### src/rtl/fft_stage_sequencer_if.sv
// Control/handshake bundle between the FFT stage sequencer, the data/twiddle
// RAMs, the butterfly unit and the main FSM.
interface fft_stage_sequencer_if #(
    parameter int unsigned LOG2N  = 6,
    parameter int unsigned ADDR_W = 6,
    parameter int unsigned TW_W   = 5
);
    logic              start;
    logic              busy;
    logic              done;
    logic [ADDR_W-1:0] mem_addr;
    logic              mem_we;
    logic              mem_wsel;
    logic [TW_W-1:0]   tw_addr;
    logic              a_ld;
    logic              b_ld;
    logic              bf_start;
    logic              bf_done;
    logic [LOG2N-1:0]  stage;

    // Sequencer side
    modport master (
        input  start, bf_done,
        output busy, done, mem_addr, mem_we, mem_wsel, tw_addr,
               a_ld, b_ld, bf_start, stage
    );

    // Environment side (main FSM, RAMs, butterfly)
    modport slave (
        output start, bf_done,
        input  busy, done, mem_addr, mem_we, mem_wsel, tw_addr,
               a_ld, b_ld, bf_start, stage
    );
endinterface

### src/rtl/fft_stage_sequencer.sv
// In-place radix-2 DIF FFT sequencer: walks every stage and butterfly,
// generating operand/twiddle addresses and the load, start and write strobes.
module fft_stage_sequencer #(
    parameter int unsigned LOG2N  = 6,
    parameter int unsigned ADDR_W = 6,
    parameter int unsigned TW_W   = 5
) (
    input logic                 clk,
    input logic                 rst,
    fft_stage_sequencer_if.master bus
);

    localparam int unsigned      BW     = LOG2N - 1;
    localparam logic [BW-1:0]    B_LAST = {BW{1'b1}};
    localparam logic [LOG2N-1:0] S_LAST = LOG2N'(LOG2N - 1);

    typedef enum logic [2:0] {
        ST_IDLE, ST_RD_A, ST_RD_B, ST_CAPT, ST_WAIT, ST_WR_A, ST_WR_B, ST_FIN
    } state_t;

    state_t            state, state_n;
    logic [LOG2N-1:0]  s_q, s_n;
    logic [BW-1:0]     b_q, b_n;

    logic [ADDR_W-1:0] span, mask, bx, low, idx_i, idx_j;
    logic [TW_W-1:0]   idx_tw;

    logic              busy_q, busy_n;
    logic              done_q, done_n;
    logic              we_q, we_n;
    logic              wsel_q, wsel_n;
    logic              a_ld_q, a_ld_n;
    logic              b_ld_q, b_ld_n;
    logic              bf_start_q, bf_start_n;
    logic [ADDR_W-1:0] addr_q, addr_n;
    logic [TW_W-1:0]   tw_q, tw_n;

    // Next state and stage/butterfly counter advance
    always_comb begin
        state_n = state;
        s_n     = s_q;
        b_n     = b_q;
        case (state)
            ST_IDLE: begin
                if (bus.start) begin
                    state_n = ST_RD_A;
                    s_n     = '0;
                    b_n     = '0;
                end
            end
            ST_RD_A: state_n = ST_RD_B;
            ST_RD_B: state_n = ST_CAPT;
            ST_CAPT: state_n = ST_WAIT;
            ST_WAIT: begin
                if (bus.bf_done) begin
                    state_n = ST_WR_A;
                end
            end
            ST_WR_A: state_n = ST_WR_B;
            ST_WR_B: begin
                if (b_q != B_LAST) begin
                    b_n     = b_q + BW'(1);
                    state_n = ST_RD_A;
                end else if (s_q != S_LAST) begin
                    s_n     = s_q + LOG2N'(1);
                    b_n     = '0;
                    state_n = ST_RD_A;
                end else begin
                    state_n = ST_FIN;
                end
            end
            ST_FIN:  state_n = ST_IDLE;
            default: state_n = ST_IDLE;
        endcase
    end

    // Operand/twiddle indices for the butterfly being entered (shift/mask only)
    always_comb begin
        span   = ADDR_W'(1) << (S_LAST - s_n);
        mask   = span - ADDR_W'(1);
        bx     = ADDR_W'(b_n);
        low    = bx & mask;
        idx_i  = ((bx & ~mask) << 1) | low;
        idx_j  = idx_i | span;
        idx_tw = TW_W'(low << s_n);
    end

    // Output values for the state being entered, so the registered strobes line up with it
    always_comb begin
        busy_n     = 1'b0;
        done_n     = 1'b0;
        we_n       = 1'b0;
        wsel_n     = 1'b0;
        a_ld_n     = 1'b0;
        b_ld_n     = 1'b0;
        bf_start_n = 1'b0;
        addr_n     = addr_q;
        tw_n       = tw_q;
        case (state_n)
            ST_RD_A: begin
                busy_n = 1'b1;
                addr_n = idx_i;
                tw_n   = idx_tw;
            end
            ST_RD_B: begin
                busy_n = 1'b1;
                addr_n = idx_j;
                a_ld_n = 1'b1;
            end
            ST_CAPT: begin
                busy_n     = 1'b1;
                b_ld_n     = 1'b1;
                bf_start_n = 1'b1;
            end
            ST_WAIT: busy_n = 1'b1;
            ST_WR_A: begin
                busy_n = 1'b1;
                addr_n = idx_i;
                we_n   = 1'b1;
            end
            ST_WR_B: begin
                busy_n = 1'b1;
                addr_n = idx_j;
                we_n   = 1'b1;
                wsel_n = 1'b1;
            end
            ST_FIN:  done_n = 1'b1;
            default: ;
        endcase
    end

    // State, counters and registered outputs; reset aborts with no further writes
    always_ff @(posedge clk) begin
        if (rst) begin
            state      <= ST_IDLE;
            s_q        <= '0;
            b_q        <= '0;
            busy_q     <= 1'b0;
            done_q     <= 1'b0;
            we_q       <= 1'b0;
            wsel_q     <= 1'b0;
            a_ld_q     <= 1'b0;
            b_ld_q     <= 1'b0;
            bf_start_q <= 1'b0;
            addr_q     <= '0;
            tw_q       <= '0;
        end else begin
            state      <= state_n;
            s_q        <= s_n;
            b_q        <= b_n;
            busy_q     <= busy_n;
            done_q     <= done_n;
            we_q       <= we_n;
            wsel_q     <= wsel_n;
            a_ld_q     <= a_ld_n;
            b_ld_q     <= b_ld_n;
            bf_start_q <= bf_start_n;
            addr_q     <= addr_n;
            tw_q       <= tw_n;
        end
    end

    assign bus.busy     = busy_q;
    assign bus.done     = done_q;
    assign bus.mem_addr = addr_q;
    assign bus.mem_we   = we_q;
    assign bus.mem_wsel = wsel_q;
    assign bus.tw_addr  = tw_q;
    assign bus.a_ld     = a_ld_q;
    assign bus.b_ld     = b_ld_q;
    assign bus.bf_start = bf_start_q;
    assign bus.stage    = s_q;

endmodule

### src/flat_wrapper.sv
// flat-port wrapper written by rule: the top's interface ports become plain ports
module fft_stage_sequencer_flat 
#(
    parameter int unsigned LOG2N  = 6,
    parameter int unsigned ADDR_W = 6,
    parameter int unsigned TW_W   = 5
)
  (clk, rst, bus_start, bus_bf_done, bus_busy, bus_done, bus_mem_addr, bus_mem_we, bus_mem_wsel, bus_tw_addr, bus_a_ld, bus_b_ld, bus_bf_start, bus_stage);
  fft_stage_sequencer_if #(.LOG2N(LOG2N), .ADDR_W(ADDR_W), .TW_W(TW_W)) bus_i ();
  input logic clk;
  input logic rst;
  input wire logic [$bits(bus_i.start)-1:0] bus_start;
  input wire logic [$bits(bus_i.bf_done)-1:0] bus_bf_done;
  output wire logic [$bits(bus_i.busy)-1:0] bus_busy;
  output wire logic [$bits(bus_i.done)-1:0] bus_done;
  output wire logic [$bits(bus_i.mem_addr)-1:0] bus_mem_addr;
  output wire logic [$bits(bus_i.mem_we)-1:0] bus_mem_we;
  output wire logic [$bits(bus_i.mem_wsel)-1:0] bus_mem_wsel;
  output wire logic [$bits(bus_i.tw_addr)-1:0] bus_tw_addr;
  output wire logic [$bits(bus_i.a_ld)-1:0] bus_a_ld;
  output wire logic [$bits(bus_i.b_ld)-1:0] bus_b_ld;
  output wire logic [$bits(bus_i.bf_start)-1:0] bus_bf_start;
  output wire logic [$bits(bus_i.stage)-1:0] bus_stage;
  assign bus_i.start = bus_start;
  assign bus_i.bf_done = bus_bf_done;
  assign bus_busy = bus_i.busy;
  assign bus_done = bus_i.done;
  assign bus_mem_addr = bus_i.mem_addr;
  assign bus_mem_we = bus_i.mem_we;
  assign bus_mem_wsel = bus_i.mem_wsel;
  assign bus_tw_addr = bus_i.tw_addr;
  assign bus_a_ld = bus_i.a_ld;
  assign bus_b_ld = bus_i.b_ld;
  assign bus_bf_start = bus_i.bf_start;
  assign bus_stage = bus_i.stage;
  fft_stage_sequencer #(.LOG2N(LOG2N), .ADDR_W(ADDR_W), .TW_W(TW_W)) u_core (.clk(clk), .rst(rst), .bus(bus_i));
endmodule
### config.mk
export PLATFORM = asap7
export DESIGN_NAME = fft_stage_sequencer_flat
export DESIGN_NICKNAME = d
export VERILOG_FILES = /design/src/rtl/fft_stage_sequencer_if.sv /design/src/rtl/fft_stage_sequencer.sv /design/src/flat_wrapper.sv
export SDC_FILE = /design/constraint.sdc
export NUM_CORES = 1
export LEC_CHECK = 0
export BUFFER_PORTS_ARGS = -buffer_cell BUFx2_ASAP7_75t_R
export CELL_PAD_IN_SITES_DETAIL_PLACEMENT = 1
export CELL_PAD_IN_SITES_GLOBAL_PLACEMENT = 2
export CORE_MARGIN = 2.5
export CORE_UTILIZATION = 33
export CORNER = BC
export DETAILED_ROUTE_END_ITERATION = 8
export PLACE_DENSITY_LB_ADDON = 0.3
export RECOVER_POWER = 100
export SYNTH_ARGS = -nofsm -noshare
export SYNTH_HDL_FRONTEND = slang
export SYNTH_SLANG_ARGS = --single-unit
### constraint.sdc
# times in ps, capacitances in fF
create_clock -name clk -period 292 [get_ports clk]
set_clock_uncertainty 5 [all_clocks]
set_input_delay 58.4 -clock clk [delete_from_list [all_inputs] [get_ports clk]]
set_output_delay 58.4 -clock clk [all_outputs]
set_load 0.5 [all_outputs]
# After elaboration in Yosys (flattened, before gate mapping)
# Index checks and enable logic that the tools add are counted.
[classes]
n_addsub = 4
n_mul = 0
div_mod_pow = 0
magnitude_cmp = 0
n_eq_ne = 16
n_shift = 2
muxes = 20
bitwise_logic = 5
n_reduce_logical = 6
[ops]
columns = ["cell", "n"]
rows = [
  ["== test 3 bit, second input constant", 8],
  ["case mux 3 bit (8 select lines)", 1],
  ["case mux 6 bit (2 select lines)", 2],
  ["2-to-1 mux 6 bit", 3],
  ["2-to-1 mux 5 bit", 3],
  ["== test 3 x 2 -> 1 bit, second input constant", 4],
  ["2-to-1 mux 3 bit", 4],
  ["bitwise OR 6 bit", 2],
  ["case mux 5 bit (2 select lines)", 1],
  ["adder 6 x 1 -> 6 bit, second input constant", 1],
  ["AND 5 x 6 -> 6 bit", 1],
  ["== test 3 x 1 -> 1 bit, second input constant", 2],
  ["2-to-1 mux 1 bit", 6],
  ["inequality test 6 x 3 -> 1 bit, second input constant", 1],
  ["OR reduction 2 bit", 3],
  ["OR reduction 6 bit", 1],
  ["<< shifter 1 x 6 -> 6 bit, first input constant", 1],
  ["<< shifter 6 x 6 -> 5 bit", 1],
  ["subtractor 3 x 6 -> 6 bit, first input constant", 1],
  ["subtractor 6 x 1 -> 6 bit, second input constant", 1],
  ["adder 5 x 1 -> 5 bit, second input constant", 1],
  ["AND 5 bit", 1],
  ["inequality test 5 bit, second input constant", 1],
  ["NOT 5 bit", 1],
  ["2 further kinds", 2],
]
[totals]
register_bits = 31
latch_bits = 0
ram_bits = 0
romBits = 0
in_bits = 4
out_inout_bits = 24
word_cells = 64
mem_count = 0

# Depth between registers and ports, before layout
# Gate-level depths: netlist of the first run.
[depth]
depth_word = 12
mapped_depth = 12
depth_no_buf = 8

# Worst setup path after synthesis of the first run
# OpenSTA, ideal clock, no wires.
[synth_timing]
kind = "flip-flop to flip-flop"
startpoint = "reg u_core.b_q[2]"
endpoint = "reg u_core.tw_q[3] (netlist: u_core.bus.tw_addr[3])"
arrival_time_ps = 285.5
required_ps = 272.8
path_slack_ps = -12.8
stages_incl_launch_ff = 12
n_path_buf = 3
synth_period_minus_slack_ps = 304.8
path_cell_list = "DFFHQNx1 > OR5x1 > BUFx3 > OR3x1 > OR3x2 > AO32x1 > BUFx6f > AND4x2 > BUFx6f > OR5x1 > OA211x2 > OAI22x1"
[synth_via]
elab_chain_cells = 8
elab_cells_between_ends = 16
[synth_lines]
columns = ["element", "line", "rtl"]
rows = [
  ["start: declaration", "fft_stage_sequencer.sv:23", "logic [BW-1:0] b_q, b_n;"],
  ["start signal: assignment", "fft_stage_sequencer.sv:150", "b_q <= b_n;"],
  ["inequality test 5 bit", "fft_stage_sequencer.sv:61", "if (b_q != B_LAST) begin"],
  ["2-to-1 mux 6 bit", "fft_stage_sequencer.sv:61", ""],
  ["case mux 6 bit (2 select lines)", "fft_stage_sequencer.sv:43", "case (state)"],
  ["subtractor 3 x 6 -> 6 bit", "fft_stage_sequencer.sv:79", "span = ADDR_W'(1) << (S_LAST - s_n);"],
  ["<< shifter 1 x 6 -> 6 bit", "fft_stage_sequencer.sv:79", ""],
  ["subtractor 6 x 1 -> 6 bit", "fft_stage_sequencer.sv:80", "mask = span - ADDR_W'(1);"],
  ["AND 5 x 6 -> 6 bit", "fft_stage_sequencer.sv:82", "low = bx & mask;"],
  ["<< shifter 6 x 6 -> 5 bit", "fft_stage_sequencer.sv:85", "idx_tw = TW_W'(low << s_n);"],
  ["end signal: assignment", "fft_stage_sequencer.sv:159", "tw_q <= tw_n;"],
  ["end: declaration", "fft_stage_sequencer.sv:36", "logic [TW_W-1:0] tw_q, tw_n;"],
]
# Several ways; a longest one is shown, not always the timed one.
# A chain may end at the register's enable or synchronous reset.

# Final worst setup path of the first run
[layout_timing]
startpoint = "reg u_core.b_q[3]"
endpoint = "reg u_core.tw_q[3] (netlist: u_core.bus.tw_addr[3])"
# The elaborated chain is that of the path after synthesis.

==> flow_summary_export.csv, run 1 <==
group,metric,value,unit
run_status,status,"finished clean",
setup_path,end_kind,"register",
setup_path,max_stage_delay,43,ps
floorplanning,ios,28,
cts,cts_sinks,31,
pwr,p_per_area,10200,nW/um^2
pwr,switching_power,98.8,uW
global_route,grt_pass1_vias,2276,
setup_path,start_kind,"register",
drt,antenna_left,0,
drt,vias,2279,
setup_path,cp.buffers_inverters,1,
floorplanning,core_area,82.8,um^2
cells_and_area,nets,307,
setup_path,path_max_fanout,5,
pwr,pwr-share-seq,48.2,%
cts,clkTransAtPathRegs,25,ps
setup_path,path_delay_family,"simple AND/OR/NAND/NOR gates",
floorplanning,die-area,206,um^2
global_route,overflow,0,
pwr,swShare,27.6,%
pwr,p_comb_share,19.1,%
drt,drc,0,
setup_path,cp.required,315,ps
yosys,synth_seq_cells,31,
cells_and_area,area_delta_synth_final,21.7,%
global_route,grt_pass1_wl,1160,um
yosys,synth_area,28.9,um^2
floorplanning,die_h,14.4,um
setup_path,cpMaxStageDelayCell,"OR5x1",
placement,gp_congestion,0.536,
drt,wl,726,um
pwr,leakage,23.8,nW
yosys,ys_types,31,
floorplanning,fp.dieW,14.4,um
floorplanning,row_count,33,
sta,fin_crit_sh,97.1,%
drt,via_per_inst,6.16,
floorplanning,start_util,34.9,%
worst_hold_path,hp-class,"input pin to register",
setup_path,worstPathArrival,306,ps
pwr,vdd.ir_drop.worst,1910,uV
yosys,yosysSeqAreaShare,31.3,%
cells_and_area,nFillCells,589,
global_route,grt_max_degree,18,
run,drv_cap,0,
yosys,syn_area_per_cell,0.116,um^2
drt,firstDrtPassIters,3,
cts,ctsResizeCount,0,
drt,dr.first_iter.drc_count,12,
sta,relSlewSlack,70.8,%
pwr,power,358,uW
pwr,clkPwrFrac,32.6,%
placement,port-buffer-count,27,
yosys,yosys_warnings,1,
cells_and_area,antennaDiodeCount,0,
placement,dp_hpwl,578,um
drt,avgRoutedWirePerCell,1.96,um
sta,tightest_slew,93.3,ps
global_route,grt_usage,4.34,%
sta,fmaxAchievable,3530,MHz
cts,cts_htree_levels,2,
sta,setup_viol,0,
setup_path,cp_common_cell,"OR5x1",
yosys,synthesis.nets,254,
cts,cts_setup_buffers,0,
cells_and_area,instances_no_fill,370,
yosys,netlist_instances,250,
placement,placedCellCount,361,
cts,clk_latency,39,ps
sta,hold_violations,0,
pwr,cell_internal_pwr,259,uW
setup_path,crit_chain,"OR5x1 -> BUFx2 -> OR3x1 -> OA21x2 -> OR2x2 -> AND4x1 -> OR5x1 -> OA211x2 -> OAI22x1",
cts,cts_hold_buf,0,
setup_path,critical_path_class,"register to register",
cts,clk_path_buf_depth,2,
sta,fin_crit,284,ps
cells_and_area,drive_above_1_share,40.8,%
sta,rsz0062_at_grt,"no",
cts,tritoncts,"built",
sta,drv_slew,0,
cts,cts-root-buf,"BUFx2",
cts,cts_made_buffers,5,
worst paths after layout:
path | depth (start not counted) | from | end | slack, ps
min | 2 | rst | u_core.bus.stage[5] | 29
max reg2reg | 9 | u_core.b_q[3] | u_core.bus.tw_addr[3] | 8
max | 9 | u_core.b_q[3] | u_core.bus.tw_addr[3] | 8
min reg2reg | 1 | u_core.bus.tw_addr[2] | u_core.bus.tw_addr[2] | 31
area by class of cell:
cell class	count	area [um^2]	share of cell area [%]
multi-input combinational	167	17.0	48.2
sequential	31	9.04	25.7
inverter	36	1.59	4.52
clock buffer	7	0.714	2.03
tap	66	1.92	5.47
clock inverter	1	0.0729	0.207
timing repair buffer	62	4.90	13.9
power groups by stage:
stage               logic (mW)  registers (mW)  clock network [mW]
global placement        0.0694           0.179                   0
global route            0.0727           0.173               0.124
detailed placement      0.0699           0.179                   0
CTS                     0.0699           0.173               0.119
finish                  0.0684           0.172               0.117
floorplan               0.0511           0.177                   0
layer usage:
layer | share of wire [%] | GRT usage, % | wire length (um) | vias to the layer above
M1 | - | - | - | 966
M2 | 43 | 9.44 | 312 | 1226
M3 | 48 | 8.59 | 346 | 67
M4 | 7.4 | 1.98 | 54 | 20
M5 | 1.8 | 0.941 | 13 | 0
M6 | 0 | 0 | 0 | 0
M7 | 0 | 0 | 0 | -
sequential cells by signal (all words and copies together), names as in the netlist, 3 cells and up:
name and cells:
u_core.b_q 5, u_core.bus.stage 6, u_core.bus.mem_addr 6, u_core.bus.tw_addr 5, u_core.state 3
per-stage QoR:
stage | setup TNS, ps | area (um^2) | setup slack, ps | hold slack [ps] | util [%]
floorplan | -7.98 | 28.9 | -4.69 | 29.3 | -
global placement | 0 | 34.6 | 12.4 | 30.3 | 41.8
detailed placement | 0 | 34.6 | 5.60 | 30.9 | 41.8
CTS | 0 | 35.4 | 8.39 | 29.2 | 42.8
global route | 0 | 35.2 | 2.11 | 28.2 | 42.5
finish | 0 | 35.2 | 8.48 | 28.8 | 42.5
worst reg2reg max path: stages, from the launching register on:
cell and delay [ps]:
DFFHQNx1 41, OR5x1 43, BUFx2 25, OR3x1 25
OA21x2 20, OR2x2 22, AND4x1 21, OR5x1 33
OA211x2 29, OAI22x1 10
cells in the mapped netlist:
cell type,count,area (um^2)
AND2x2,13,1.14
AND3x1,9,0.787
AND4x1,4,0.408
AND4x2,1,0.117
AO21x1,16,1.40
AO221x1,1,0.146
AO32x1,3,0.350
AOI211x1,4,0.700
AOI21x1,8,0.933
AOI22x1,2,0.292
BUFx2,13,0.948
BUFx3,1,0.0875
BUFx6f,2,0.292
DFFHQNx1,31,9.04
INVx1,35,1.53
INVx2,1,0.0583
NAND2x1,10,0.875
NOR2x1,18,1.57
OA211x2,5,0.583
OA21x2,21,2.14
OA22x2,1,0.146
OA31x2,1,0.219
OA33x2,1,0.146
OAI21x1,6,0.700
OAI22x1,3,0.437
OR2x2,7,0.612
OR3x1,19,1.66
OR3x2,1,0.102
OR4x1,8,0.816
OR5x1,3,0.350
XNOR2x2,2,0.321
logic make-up after synthesis:
group	after synthesis	share of synthesized area [%]
buf+inv	52	10.1
flops	31	31.3
compound gates	72	28.3
xor+xnor	2	1.11
simple gates	93	29.2
cells in the final DEF (no fill, tap or decap), types with 2 or more instances in the layout:
cell type  count
OR5x1          3
OAI22x1        3
AO32x1         3
NAND2x1       10
OR4x1          8
AND3x1         9
AO21x1        16
OA21x2        21
XNOR2x2        2
AND2x2        13
AOI22x1        2
AOI211x1       4
OAI21x1        6
NOR2x1        18
OR3x1         19
AOI21x1        8
OR2x2          7
BUFx3         21
BUFx2         45
AND4x1         4
OA211x2        5
DFFHQNx1      31
INVx1         35
Power figures use the tool's default switching activity.
==> inputs of run 2 (changes only) <==
==> constraint.sdc (replaced) <==
# times in ps, capacitances in fF
create_clock -name clk -period 292 [get_ports clk]
set_clock_uncertainty 5 [all_clocks]
set_input_delay 0 -clock clk [delete_from_list [all_inputs] [get_ports clk]]
set_output_delay 0 -clock clk [all_outputs]
set_load 0.5 [all_outputs]
==> flow_summary_export.csv, run 2 (synthesized netlist as in run 1, its figures left out) <==
group,metric,value,unit
cells_and_area,antennaDiodeCount,0,
drt,vias,2335,
placement,dpl-instance-area,34.2,um^2
sta,fin_ws,6.28,ps
sta,tightest_slew,92.9,ps
cts,cts_made_buffers,5,
cells_and_area,layout_commonest_cell,"BUFx2",
cells_and_area,fin_area,35.3,um^2
placement,dp_hpwl,549,um
sta,setup_viol,0,
setup_path,critical_path_class,"register to register",
drt,avgRoutedWirePerCell,1.95,um
floorplanning,core_area,82.8,um^2
sta,tns,0,ps
sta,hold_violations,0,
floorplanning,ios,28,
global_route,overflow,0,
cts,clkTransAtPathRegs,25,ps
global_route,grt_max_degree,18,
drt,wl_m3,336,um
sta,fmaxAchievable,3500,MHz
sta,fin_crit_sh,97.9,%
drt,antenna_left,0,
drt,drc,0,
cells_and_area,instances_no_fill,371,
cts,tritoncts,"built",
drt,firstDrtPassIters,2,
global_route,grt_pass1_vias,2247,
drt,dr.first_iter.drc_count,52,
setup_path,end_kind,"register",
global_route,grt_usage,4.17,%
cts,clk_path_buf_depth,2,
setup_path,r2r_slack,6,ps
drt,wl,725,um
placement,port-buffer-count,27,
setup_path,worstRegToRegCells,9,
sta,fin_crit,286,ps
pwr,power,356,uW
sta,hold_ws,2.37,ps
setup_path,cp.required,329,ps
setup_path,path_max_fanout,9,
sta,drv_slew,0,
drt,wl_m2,312,um
drt,via_per_inst,6.29,
sta,rsz0062_at_grt,"no",
pwr,vdd.ir_drop.worst,2710,uV
worst_hold_path,hp-class,"input pin to register",
floorplanning,row_count,33,
setup_path,start_kind,"register",
pwr,leakage,24.2,nW
floorplanning,die-area,206,um^2
cells_and_area,layout_common_cells,"BUFx2 (48), INVx1 (35), DFFHQNx1 (31), OA21x2 (21), OR3x1 (19)",
cells_and_area,area_delta_synth_final,22.1,%
global_route,grt_pass1_wl,1120,um
placement,placedCellCount,357,
drt,wl_m4,59,um
cts,cts_sinks,31,
cells_and_area,nets,308,
pwr,p_per_area,10100,nW/um^2
cts,clk_latency,38,ps
cts,cts-root-buf,"BUFx2",
placement,gp_congestion,0.547,
floorplanning,die_h,14.4,um
placement,pre_cts_slack,-2.95,ps
sta,relSlewSlack,71.0,%
floorplanning,fp.dieW,14.4,um
cells_and_area,drive_above_1_share,41.3,%
cells_and_area,post-route-util,42.7,%
run,drv_cap,0,
floorplanning,start_util,34.9,%
setup_path,worstPathArrival,323,ps
cts,cts_htree_levels,2,
run_status,status,"finished clean",
worst_hold_path,holdPathStages,4,
-- run 2: timing repair --
action,4_1_cts,5_1_grt
setup endpoints to repair,0,6
setup buffers,0,1
hold endpoints to repair,12,0
gates resized for setup,0,1
hold buffers,5,0
-- run 2: final cells by class --
type / count / area (um^2)
fill: 569 / 47.4
multi-input combinational: 167 / 17.0
sequential: 31 / 9.04
timing repair buffer: 63 / 5.00
tap: 66 / 1.92
inverter: 36 / 1.59
clock buffer: 7 / 0.714
clock inverter: 1 / 0.0729
-- run 2: path summary, 6_finish.rpt --
check | to | startpoint
worst max-delay path | u_core.bus.tw_addr[4] | u_core.b_q[0]
worst min-delay path | u_core.bus.busy | bus_start
worst max register to register | u_core.bus.tw_addr[4] | u_core.b_q[0]
worst min register to register | u_core.bus.tw_addr[3] | u_core.bus.tw_addr[3]
-- run 2: where the power goes --
group / total [mW] / switching [mW] / internal, mW
Combinational: 0.0673 / 0.0348 / 0.0324
Sequential: 0.172 / 0.00341 / 0.169
Clock: 0.117 / 0.0604 / 0.0562
-- run 2: per-layer routing --
| metal | up-vias | global-route usage (%) | share of wire (%) |
|---|---|---|---|
| M1 | 968 | - | - |
| M4 | 20 | 1.83 | 8.1 |
| M3 | 93 | 8.15 | 46 |
| M5 | 0 | 1.06 | 2.2 |
| M6 | 0 | 0 | 0 |
| M7 | - | 0 | 0 |
| M2 | 1254 | 9.12 | 43 |
-- run 2: worst max-delay path, stage by stage (launching register included) --
cell and delay, ps:
DFFHQNx1 41, OR5x2 51, OR5x1 40, OAI21x1 13
AO32x1 27, AND4x2 40, BUFx6f 18, NOR2x1 7
OA33x2 28, AO21x1 15
